<file path="config.mk">
export PLATFORM = asap7
export DESIGN_NAME = axi_lite_regfile
export DESIGN_NICKNAME = d
export VERILOG_FILES = /design/src/rtl/axi_lite_regfile.sv
export SDC_FILE = /design/constraint.sdc
export NUM_CORES = 1
export LEC_CHECK = 0
export ABC_AREA = 1
export BUFFER_PORTS_ARGS = -buffer_cell BUFx2_ASAP7_75t_R
export CORE_UTILIZATION = 40
export CORNER = TC
export CTS_CLUSTER_DIAMETER = 8
export DETAILED_ROUTE_END_ITERATION = 16
export PLACE_DENSITY = 0.66
export RECOVER_POWER = 100
export SLEW_MARGIN = 20
export SYNTH_ARGS = -nofsm -noshare
export SYNTH_HDL_FRONTEND = slang
export SYNTH_SLANG_ARGS = --single-unit
</file>
<file path="constraint.sdc">
# times in ps, capacitances in fF
create_clock -name aclk -period 395 [get_ports aclk]
set_clock_uncertainty 20 [all_clocks]
set_input_delay 79 -clock aclk [delete_from_list [all_inputs] [get_ports aclk]]
set_output_delay 79 -clock aclk [all_outputs]
set_load 5 [all_outputs]
</file>
<file path="src/rtl/axi_lite_regfile.sv">
// rtl/axi_lite_regfile.sv - parametrised AXI4-Lite control/status register file
// Writable slots hold state; RO_MASK slots read back hw_status and reject writes.
module axi_lite_regfile #(
  parameter int                   DATA_W   = 32,
  parameter int                   ADDR_W   = 32,
  parameter int                   NUM_REGS = 8,
  parameter logic [NUM_REGS-1:0]  RO_MASK  = '0,
  parameter logic [DATA_W-1:0]    RST_VAL  = '0
) (
  input  logic                         aclk,
  input  logic                         aresetn,

  input  logic [ADDR_W-1:0]            s_axi_awaddr,
  input  logic [2:0]                   s_axi_awprot,
  input  logic                         s_axi_awvalid,
  output logic                         s_axi_awready,

  input  logic [DATA_W-1:0]            s_axi_wdata,
  input  logic [DATA_W/8-1:0]          s_axi_wstrb,
  input  logic                         s_axi_wvalid,
  output logic                         s_axi_wready,

  output logic [1:0]                   s_axi_bresp,
  output logic                         s_axi_bvalid,
  input  logic                         s_axi_bready,

  input  logic [ADDR_W-1:0]            s_axi_araddr,
  input  logic [2:0]                   s_axi_arprot,
  input  logic                         s_axi_arvalid,
  output logic                         s_axi_arready,

  output logic [DATA_W-1:0]            s_axi_rdata,
  output logic [1:0]                   s_axi_rresp,
  output logic                         s_axi_rvalid,
  input  logic                         s_axi_rready,

  output logic [NUM_REGS*DATA_W-1:0]   reg_out,
  input  logic [NUM_REGS*DATA_W-1:0]   hw_status,
  output logic [NUM_REGS-1:0]          wr_pulse
);

  localparam int STRB_W = DATA_W / 8;
  localparam int LSB    = $clog2(STRB_W);
  localparam int IDX_W  = (NUM_REGS > 1) ? $clog2(NUM_REGS) : 1;

  localparam logic [1:0] RESP_OKAY   = 2'b00;
  localparam logic [1:0] RESP_SLVERR = 2'b10;
  localparam logic [1:0] RESP_DECERR = 2'b11;

  logic                live;
  logic                aw_pending;
  logic                w_pending;
  logic [ADDR_W-1:0]   aw_addr_q;
  logic [DATA_W-1:0]   w_data_q;
  logic [STRB_W-1:0]   w_strb_q;
  logic [DATA_W-1:0]   regs_q [NUM_REGS];

  logic [ADDR_W-1:0]   aw_word;
  logic                aw_hit;
  logic [IDX_W-1:0]    aw_idx;
  logic                aw_ro;
  logic                commit;
  logic [DATA_W-1:0]   wmask;

  logic [ADDR_W-1:0]   ar_word;
  logic                ar_hit;
  logic [IDX_W-1:0]    ar_idx;
  logic [DATA_W-1:0]   rd_val;

  logic                unused_prot;
  assign unused_prot = ^{s_axi_awprot, s_axi_arprot};

  // live keeps every ready low while reset is held and for the first edge after it
  assign s_axi_awready = live & ~aw_pending & ~s_axi_bvalid;
  assign s_axi_wready  = live & ~w_pending  & ~s_axi_bvalid;
  assign s_axi_arready = live & ~s_axi_rvalid;

  assign aw_word = aw_addr_q >> LSB;
  assign aw_hit  = aw_word < ADDR_W'(NUM_REGS);
  assign aw_idx  = aw_word[IDX_W-1:0];
  assign commit  = aw_pending & w_pending & ~s_axi_bvalid;

  assign ar_word = s_axi_araddr >> LSB;
  assign ar_hit  = ar_word < ADDR_W'(NUM_REGS);
  assign ar_idx  = ar_word[IDX_W-1:0];

  always_comb begin
    wr_pulse = '0;
    aw_ro    = 1'b0;
    for (int i = 0; i < NUM_REGS; i++) begin
      if (aw_idx == IDX_W'(i)) begin
        aw_ro       = RO_MASK[i];
        wr_pulse[i] = commit & aw_hit & ~RO_MASK[i];
      end
    end
  end

  always_comb begin
    wmask = '0;
    for (int b = 0; b < STRB_W; b++) begin
      wmask[b*8 +: 8] = {8{w_strb_q[b]}};
    end
  end

  always_ff @(posedge aclk or negedge aresetn) begin
    if (!aresetn) begin
      live         <= 1'b0;
      aw_pending   <= 1'b0;
      w_pending    <= 1'b0;
      aw_addr_q    <= '0;
      w_data_q     <= '0;
      w_strb_q     <= '0;
      s_axi_bvalid <= 1'b0;
      s_axi_bresp  <= RESP_OKAY;
    end else begin
      live <= 1'b1;
      if (s_axi_awvalid && s_axi_awready) begin
        aw_pending <= 1'b1;
        aw_addr_q  <= s_axi_awaddr;
      end
      if (s_axi_wvalid && s_axi_wready) begin
        w_pending <= 1'b1;
        w_data_q  <= s_axi_wdata;
        w_strb_q  <= s_axi_wstrb;
      end
      // Handshakes cannot coincide with commit: both readies are low while pending
      if (commit) begin
        aw_pending   <= 1'b0;
        w_pending    <= 1'b0;
        s_axi_bvalid <= 1'b1;
        if (!aw_hit)     s_axi_bresp <= RESP_DECERR;
        else if (aw_ro)  s_axi_bresp <= RESP_SLVERR;
        else             s_axi_bresp <= RESP_OKAY;
      end else if (s_axi_bvalid && s_axi_bready) begin
        s_axi_bvalid <= 1'b0;
      end
    end
  end

  always_ff @(posedge aclk or negedge aresetn) begin
    if (!aresetn) begin
      for (int i = 0; i < NUM_REGS; i++) regs_q[i] <= RST_VAL;
    end else begin
      for (int i = 0; i < NUM_REGS; i++) begin
        if (wr_pulse[i]) regs_q[i] <= (regs_q[i] & ~wmask) | (w_data_q & wmask);
      end
    end
  end

  always_comb begin
    reg_out = '0;
    for (int i = 0; i < NUM_REGS; i++) begin
      reg_out[i*DATA_W +: DATA_W] = RO_MASK[i] ? '0 : regs_q[i];
    end
  end

  // Sampled against regs_q before this edge's write, so a colliding read sees the old value
  always_comb begin
    rd_val = '0;
    if (ar_hit) begin
      for (int i = 0; i < NUM_REGS; i++) begin
        if (ar_idx == IDX_W'(i)) begin
          rd_val = RO_MASK[i] ? hw_status[i*DATA_W +: DATA_W] : regs_q[i];
        end
      end
    end
  end

  always_ff @(posedge aclk or negedge aresetn) begin
    if (!aresetn) begin
      s_axi_rvalid <= 1'b0;
      s_axi_rdata  <= '0;
      s_axi_rresp  <= RESP_OKAY;
    end else if (s_axi_arvalid && s_axi_arready) begin
      s_axi_rvalid <= 1'b1;
      s_axi_rdata  <= rd_val;
      s_axi_rresp  <= ar_hit ? RESP_OKAY : RESP_DECERR;
    end else if (s_axi_rvalid && s_axi_rready) begin
      s_axi_rvalid <= 1'b0;
    end
  end

endmodule

</file>
==> results of run 1 <==
## stage by stage
stage,std cells,hold WS [ps],setup WS (ps),cell area (µm²),power [µW]
floorplan,2580,36.5,-0.538,338,1940
global placement,3165,39.3,16.2,368,2090
detailed placement,3165,39.1,11.3,368,2100
CTS,3360,0.0320,-63.7,394,3250
global route,3370,0.0859,-67.5,396,3370
finish,3370,5.51,-48.7,396,3280
## kinds of logic after synthesis
family                 count (synthesis)
AO/OA/AOI/OAI                        488
buffers and inverters                510
flip-flops                           361
other                                  1
AND/OR/NAND/NOR                      859
## state kept, by name, summed over array words and instances (netlist names)
register      flops
reg_out         256
s_axi_rdata      32
w_data_q         32
aw_addr_q        30
w_strb_q          4
aw_pending        1
live              1
s_axi_bresp       1
s_axi_bvalid      1
s_axi_rresp       1
s_axi_rvalid      1
w_pending         1
## power breakdown
group	switching, µW	internal, µW	total (µW)
Clock	493	591	1080
Combinational	1000	287	1290
Sequential	76.0	831	907
Total	1570	1710	3280
## layout by cell type, fill, tap and decap left out, drive strengths merged, types with 2 or more instances in the layout
cell type and n:
TIEHI 362, OR4 2, DFFASRHQN 361, NOR2 103
NAND3 267, INV 361, AO21 130, CKINVDC 7
AND3 60, NAND2 310, AO22 32, OR3 35
NOR3 41, OAI21 322, OA21 3, BUF 671
AND2 40
## layer usage
layer | share of wire [%] | global-route usage (%)
M4 | 16 | 5.12
M2 | 36 | 30.9
M7 | 0 | 0
M5 | 2.0 | 1.65
M3 | 47 | 24.4
M6 | 0 | 0
## synth_stat cells, drive strengths merged
cell type,number,share of area [%]
AO21,130,3.5
AND2,40,1.1
AND3,60,1.6
NOR3,41,2.4
AOI21,1,0.036
OAI21,322,12
OA21,3,0.095
AO22,32,1.3
INV,350,4.9
AND4,1,0.032
NAND2,310,8.5
BUF,160,5.1
OR4,2,0.063
NAND3,267,13
TIEHI,1,0.014
OR3,35,0.95
NOR2,103,2.9
DFFASRHQN,361,43
## how the worst max path moves through the flow
| stage | from | to | slack, ps | cells past startpoint |
|---|---|---|---|---|
| after global routing | aw_addr_q[21] | wr_pulse[3] | -68 | 8 |
| final | s_axi_bvalid | wr_pulse[3] | -49 | 8 |
| after CTS | aw_addr_q[16] | wr_pulse[3] | -64 | 8 |
| after detailed placement | s_axi_bvalid | reg_out[179] | 11 | 8 |
| after global placement | s_axi_bvalid | reg_out[174] | 16 | 8 |
| after floorplan | s_axi_bvalid | wr_pulse[0] | -0.5 | 7 |
## worst min-delay path: cells and delay by family
| family | cells | cell delay (ps) |
|---|---|---|
| and+or+nand+nor | 1 | 15 |
| buffers and inverters | 2 | 32 |
| AOI/OAI and AO/OA | 1 | 17 |
## final cells by class
cell class	count	share of cell area [%]
Timing Repair Buffer	633	13.1
Tie cell	362	4.00
Tap cell	261	1.92
Clock buffer	38	2.65
Multi-Input combinational cell	1347	38.8
Sequential cell	361	34.6
Inverter	350	4.04
Clock inverter	18	0.903
## repair_timing
item,in CTS,in global routing
endpoints found under the setup margin,9,246
pin swaps,4,10
gates cloned,1,3
hold endpoints to repair,136,0
hold buffers,103,0
setup buffers,35,9
==> impl_metrics.csv, run 1 <==
group,metric,value,unit
run_status,run_status,"finished, violations left",
run_status,violations,"max-slew violations, negative setup slack",
clock_network,cts_buffer_depth,3,
sta,finalWorstSetupSlack,-48.7,ps
route,drc,0,
logic_synthesis,synth.avg_cell_area,0.145,µm²
critical_path,cp.required,296,ps
global_route,grt_pass1_wl,14200,µm
sta,tightest_slew,325,ps
job,cap_violations,0,
route,dr_total_vias,25000,
sta,final_max_slew_viol_count,38,
critical_path,rr_worst_depth,11,
floorplan,core_area,795,µm²
logic_synthesis,synth-compound-area-share,16.6,%
floorplan,die_area,922,µm²
critical_path,critPathCaptureType,"output pin",
route,viasPerCell,7.42,
hold_path,holdCritPathClass,"in -> reg",
sta,finalCritPeriodShare,112,%
route,drt_pass1_iterations,7,
hold_path,hp-start,"s_axi_wdata[3]",
clock_network,htree_num_levels,1,
critical_path,path_class,"reg -> out",
clock_network,cts_buffers,31,
critical_path,path_buf_inv,3,
final_layout,fillers,3986,
power,leakage,0.307,µW
critical_path,crit_arrival,345,ps
final_layout,drive_gt1_share,25.5,%
floorplan,rows,104,
route,first_iter_violations,453,
sta,finalHoldViolCount,0,
global_route,grt_pass1_vias,21800,
route,dr_wl_m4,1560,µm
sta,fmax,2250,MHz
logic_synthesis,yosysSeqAreaShare,42.5,%
route,route.m3.wl,4680,µm
route,wl_per_cell,2.97,µm
place,io_buffers,407,
hold_path,hold_depth,4,
logic_synthesis,syn_area,322,µm²
clock_network,clkSlewWorstSetupHoldPaths,16,ps
floorplan,die_x,30.4,µm
route,routed_wl,10000,µm
clock_network,tritoncts,"built",
logic_synthesis,synthXorXnorAreaFrac,0,%
logic_synthesis,synthCells,2219,
route,m2_length,3570,µm
critical_path,r2r_end,"reg_out[236]",
floorplan,initial_utilization,40.5,%
critical_path,r2r-start,"s_axi_bvalid",
final_layout,fin_util,49.8,%
final_layout,area_delta_synth_final,22.9,%
clock_network,clock-sinks,361,
sta,fin_crit,444,ps
sta,final.setup.tns,-361,ps
critical_path,cp_slowest_stage_delay,74,ps
critical_path,path_max_fanout,7,
final_layout,ff_latch_area,137,µm²
route,antenna_left,0,
critical_path,cp_slowest_cell,"DFFASRHQNx1",
critical_path,critical-path-top-delay-family,"simple AND/OR/NAND/NOR gates",
logic_synthesis,yosys_warnings,1,
logic_synthesis,synth_comb_area_leader,"simple AND/OR/NAND/NOR gates",
clock_network,root_buffer,"BUFx8",
logic_synthesis,yosys.area_share.adder,0,%
global_route,overflow,0,
floorplan,io_pins,674,
critical_path,ff2ff_setup_slack,-0.2,ps
final_layout,nets,3455,
power,ir_worst_vdd,5.02,mV
place,hpwl,6940,µm
global_route,track_usage,12.6,%
sta,final-setup-viol-count,9,
logic_synthesis,synth_seq_cells,361,
final_layout,antennaDiodeCount,0,
critical_path,crit_chain,"INVx5 > NOR3x2 > NAND2x2 > NOR2x2 > NAND2x2 > BUFx12f > NOR3x2 > BUFx6f",
clock_network,insertion_delay,103,ps
critical_path,start_kind,"register",
logic_synthesis,synth_cell_types,25,
place,gp_congestion,0.577,
final_layout,multi_input_area,154,µm²
sta,slew_headroom,-1.60,%
power,powerDensity,8290,nW/µm²
global_route,grt_max_degree,69,
floorplan,die_height,30.4,µm
sta,grt_setup_unrepaired,"true",
logic_synthesis,synth_simple_gate_area_share,30.8,%
hold_path,holdPathEnd,"w_data_q[3]",
No activity file was read; power rests on OpenSTA's default activity.
==> inputs of run 2 (changes only) <==
CELL_PAD_IN_SITES_DETAIL_PLACEMENT = 2   (was unset)
CELL_PAD_IN_SITES_GLOBAL_PLACEMENT = 2   (was unset)
CORE_UTILIZATION = 35   (was 40)
PLACE_DENSITY = 0.84   (was 0.66)
REMOVE_ABC_BUFFERS = 1   (was unset)
==> impl_metrics.csv, run 2 (synthesis gave the netlist of run 1 again) <==
group,metric,value,unit
run_status,run_status,"finished, violations left",
run_status,violations,"max-slew violations, negative setup slack",
clock_network,cts_buffers,35,
power,p_sw,1640,µW
clock_network,insertion_delay,93,ps
power,seqPwrFrac,26.5,%
route,antenna_left,0,
sta,fin_crit,456,ps
critical_path,critical-path-top-delay-family,"simple AND/OR/NAND/NOR gates",
floorplan,core_area,916,µm²
clock_network,clkSlewWorstSetupHoldPaths,14,ps
route,routed_wl,12200,µm
sta,final-setup-viol-count,23,
clock_network,tritoncts,"built",
final_layout,layout_commonest_cell,"BUFx2",
hold_path,hold_depth,3,
power,leakage,0.310,µW
route,drc,0,
critical_path,setup.worst_path.start,"aw_addr_q[17]",
critical_path,path_class,"reg -> out",
place,gp_congestion,0.598,
final_layout,nets,3436,
final_layout,final_area,397,µm²
power,swShare,47.3,%
clock_network,cts_buffer_depth,3,
place,place_ws,8.09,ps
clock_network,clock-sinks,361,
clock_network,root_buffer,"BUFx8",
sta,finalCritPeriodShare,115,%
floorplan,io_pins,674,
critical_path,cp.required,296,ps
power,power_frac_comb,37.9,%
route,wl_per_cell,3.63,µm
floorplan,die_height,32.3,µm
power,ir_worst_vdd,5.41,mV
sta,finalWorstSetupSlack,-60.7,ps
floorplan,initial_utilization,35.1,%
final_layout,fin_util,43.4,%
global_route,overflow,0,
global_route,grt_max_degree,76,
critical_path,cp_slowest_cell,"DFFASRHQNx1",
power,powerDensity,8720,nW/µm²
sta,final_max_slew_viol_count,169,
floorplan,die_x,32.3,µm
place,io_buffers,407,
critical_path,r2r-start,"aw_addr_q[17]",
floorplan,die_area,1050,µm²
power,p_int,1830,µW
hold_path,holdCritPathClass,"in -> reg",
critical_path,crit_chain,"NAND2x1 > NOR2x1 > NAND2x1 > NOR2x1 > NAND2x2 > BUFx6f > NOR3x2 > BUFx6f",
final_layout,antennaDiodeCount,0,
place,hpwl,8050,µm
hold_path,holdPathEnd,"w_data_q[16]",
sta,grt_setup_unrepaired,"true",
final_layout,ff_latch_area,137,µm²
hold_path,hp-start,"s_axi_wdata[16]",
route,m2_length,4190,µm
global_route,track_usage,13.4,%
sta,slew_headroom,-33.4,%
route,dr_total_vias,26100,
sta,finalHoldViolCount,0,
critical_path,start_kind,"register",
sta,hold_ws,5.82,ps
clock_network,htree_num_levels,2,
final_layout,fillers,5597,
job,cap_violations,0,
final_layout,largest_reg_flops,256,
power,total_power,3470,µW
route,first_iter_violations,499,
route,dr_wl_m4,1660,µm
critical_path,r2r_end,"reg_out[56]",
route,route.m3.wl,6110,µm
critical_path,critPathCaptureType,"output pin",
place,place_area,370,µm²
global_route,grt_pass1_vias,23600,
final_layout,final_cell_mix,"BUFx2 (480), TIEHIx1 (362), DFFASRHQNx1 (361)",
sta,tightest_slew,427,ps
final_layout,area_delta_synth_final,23.5,%
critical_path,cp_slowest_stage_delay,72,ps
route,viasPerCell,7.72,
global_route,grt_pass1_wl,16600,µm
critical_path,path_buf_inv,2,
critical_path,ff2ff_setup_slack,-9,ps
final_layout,drive_gt1_share,25.2,%
critical_path,path_max_fanout,4,
final_layout,multi_input_area,154,µm²
power,p_clk_share,35.7,%
floorplan,rows,112,
critical_path,crit_arrival,357,ps
sta,fmax,2190,MHz
critical_path,rr_worst_depth,14,
route,drt_pass1_iterations,4,
run 2: changes by cell type in the layout (fill, tap and decap cells not counted), sizes merged:
| cell | before | now |
|---|---|---|
| BUF | 671 | 659 |
| INV | 361 | 357 |
run 2: power groups by stage:
stage                     clock [µW]  sequential [µW]  combinational [µW]
after detailed placement           0              930                1200
after floorplan                    0             1080                 685
after CTS                       1230              915                1220
final                           1240              917                1310
after global routing            1270              921                1350
after global placement             0              925                1180
run 2: area by class of cell:
type	instances	share of cell area, %
clock buffer	49	3.30
clock inverter	14	0.789
inverter	350	4.02
multi-input combinational	1347	38.8
sequential	361	34.4
tap	281	2.06
tie	362	3.98
timing repair buffer	610	12.6
run 2: what timing repair did:
item                                    4_1_cts  5_1_grt
cloned                                        0        2
gates resized for setup                      25       37
endpoints found under the setup margin       22      199
setup buffers                                 9       31
pin swaps                                     4       11
endpoints found under the hold margin        74       10
hold buffers                                 64       10
run 2: metrics by stage:
step           cells  TNS (ps)
2_1_floorplan   2420   -164031
3_5_place_dp    3195         0
6_report        3374      -493
5_1_grt         3374      -883
4_1_cts         3331      -420
3_3_place_gp    3195         0
run 2: worst register-to-register path: stages (launching register included):
cell and delay (ps):
DFFASRHQNx1 72, NAND2x1 26, NOR2x1 21, NAND2x1 19
NOR2x1 20, NAND2x2 24, BUFx6f 29, NOR3x2 20
BUFx3 30, BUFx6f 19, BUFx16f 26, BUFx12f 21
BUFx6f 23, NAND3x2 11, NAND2x1 12
run 2: layer usage:
metal / global-route usage [%] / share of wire, % / up-vias
M7: 0 / 0 / -
M6: 0 / 0 / 0
M5: 1.87 / 2.3 / 0
M4: 4.76 / 14 / 257
M3: 28.0 / 50 / 1983
M2: 30.6 / 34 / 15400
M1: - / - / 8418
run 2: worst max path at each step:
stage	to	slack (ps)	cells past startpoint
4_1_cts	wr_pulse[7]	-56	8
3_5_place_dp	reg_out[2]	8	9
3_3_place_gp	reg_out[228]	15	9
6_report	wr_pulse[1]	-61	8
5_1_grt	wr_pulse[7]	-72	8
2_1_floorplan	reg_out[120]	-617	3
==> inputs of run 3 (changes only) <==
PLACE_DENSITY = unset   (was 0.84)
PLACE_DENSITY_LB_ADDON = 0.1   (was unset)
==> impl_metrics.csv, run 3 (synthesis gave the netlist of run 1 again) <==
group,metric,value,unit
run_status,run_status,"finished, violations left",
run_status,violations,"max-slew violations, negative setup slack",
final_layout,nets,3458,
clock_network,insertion_delay,95,ps
route,first_iter_violations,561,
route,drt_pass1_iterations,4,
place,hpwl,7900,µm
clock_network,root_buffer,"BUFx8",
sta,final_max_slew_viol_count,74,
final_layout,layout_commonest_cell,"BUFx2",
final_layout,final_cell_mix,"BUFx2 (514), TIEHIx1 (362), DFFASRHQNx1 (361)",
route,viasPerCell,7.53,
clock_network,tritoncts,"built",
route,dr_total_vias,25600,
critical_path,crit_chain,"NAND2x1 > NOR2x1 > NAND2x2 > NOR2x2 > NAND2x2 > BUFx6f > NOR3x2 > BUFx6f",
critical_path,cp.required,296,ps
power,leakage,0.308,µW
clock_network,clock-sinks,361,
route,m2_length,4590,µm
clock_network,cts_buffers,38,
power,p_clk_share,36.1,%
route,wl_per_cell,3.42,µm
clock_network,cts_buffer_depth,3,
route,drc,0,
floorplan,initial_utilization,35.1,%
hold_path,holdCritPathClass,"in -> reg",
power,p_int,1820,µW
route,dr_wl_m4,1300,µm
sta,final-setup-viol-count,115,
critical_path,path_class,"reg -> out",
sta,fin_crit,449,ps
critical_path,path_max_fanout,5,
power,ir_worst_vdd,5.29,mV
power,total_power,3440,µW
power,p_sw,1610,µW
floorplan,die_x,32.3,µm
sta,finalHoldViolCount,0,
route,routed_wl,11600,µm
floorplan,rows,112,
final_layout,fillers,5829,
critical_path,cp_slowest_stage_delay,66,ps
critical_path,critPathCaptureType,"output pin",
place,place_area,371,µm²
global_route,grt_pass1_wl,16000,µm
critical_path,start_kind,"register",
place,io_buffers,407,
sta,slew_headroom,-9.12,%
global_route,grt_pass1_vias,23200,
sta,hold_ws,4.20,ps
sta,fmax,2230,MHz
floorplan,core_area,916,µm²
floorplan,die_area,1050,µm²
floorplan,die_height,32.3,µm
critical_path,cp_slowest_cell,"DFFASRHQNx1",
final_layout,antennaDiodeCount,0,
route,antenna_left,0,
final_layout,multi_input_area,154,µm²
final_layout,area_delta_synth_final,23.5,%
global_route,track_usage,13.0,%
global_route,overflow,0,
clock_network,htree_num_levels,2,
floorplan,io_pins,674,
final_layout,ff_latch_area,137,µm²
global_route,grt_max_degree,74,
final_layout,drive_gt1_share,25.7,%
power,seqPwrFrac,26.5,%
power,power_frac_comb,37.4,%
final_layout,largest_reg_flops,256,
clock_network,clkSlewWorstSetupHoldPaths,14,ps
power,swShare,47.0,%
power,powerDensity,8640,nW/µm²
sta,grt_setup_unrepaired,"true",
place,gp_congestion,0.564,
route,route.m3.wl,5430,µm
sta,finalWorstSetupSlack,-54.2,ps
sta,finalCritPeriodShare,114,%
sta,tightest_slew,349,ps
final_layout,fin_util,43.4,%
final_layout,final_area,398,µm²
critical_path,crit_arrival,350,ps
sta,final.setup.tns,-983,ps
job,cap_violations,0,
-- run 3: power groups by stage --
stage / clock, µW / sequential, µW / combinational (µW)
floorplan: 0 / 1080 / 685
global placement: 0 / 925 / 1200
detailed placement: 0 / 929 / 1210
CTS: 1250 / 912 / 1250
global route: 1290 / 916 / 1330
finish: 1240 / 911 / 1290
-- run 3: repair_timing --
| action | CTS | global route |
|---|---|---|
| gates cloned | 0 | 2 |
| setup buffers | 13 | 14 |
| pin swaps | 3 | 9 |
| endpoints found under the setup margin | 14 | 177 |
| gates resized for setup | 26 | 30 |
| endpoints found under the hold margin | 98 | 0 |
| hold buffers | 92 | 0 |
-- run 3: cell type report --
type                            count  share of cell area [%]
Timing Repair Buffer              629                    12.7
Tie cell                          362                    3.98
Clock buffer                       47                    3.26
Sequential cell                   361                    34.4
Inverter                          350                    4.01
Tap cell                          281                    2.06
Multi-Input combinational cell   1347                    38.7
Clock inverter                     22                   0.854
-- run 3: path summary, 6_finish.rpt --
check | end | from | slack, ps | cells past startpoint
min in group asynchronous | reg_out[47] | aresetn | 42 | 3
worst max-delay path | wr_pulse[2] | aw_addr_q[24] | -54 | 8
worst min-delay path | w_data_q[14] | s_axi_wdata[14] | 4 | 3
max in group asynchronous | reg_out[30] | aresetn | 174 | 3
worst max register to register | reg_out[102] | s_axi_bvalid | -18 | 10
worst min register to register | s_axi_rresp[0] | s_axi_rresp[0] | 39 | 1
-- run 3: through the flow --
step / instances / setup WS (ps)
global route: 3399 / -73.3
CTS: 3383 / -61.6
finish: 3399 / -54.2
detailed placement: 3209 / 4.56
global placement: 3209 / 7.47
floorplan: 2420 / -617
-- run 3: routing by layer --
layer | GRT usage, % | part of all wire, %
M2 | 31.2 | 39
M3 | 25.7 | 47
M4 | 4.72 | 11
M5 | 2.03 | 2.5
M6 | 0 | 0.069
M7 | 0 | 0
-- run 3: critical path, delay by kind of cell (launching register included) --
family | cells | cell delay (ps)
DFF | 1 | 66
buffers and inverters | 2 | 58
and+or+nand+nor | 6 | 122
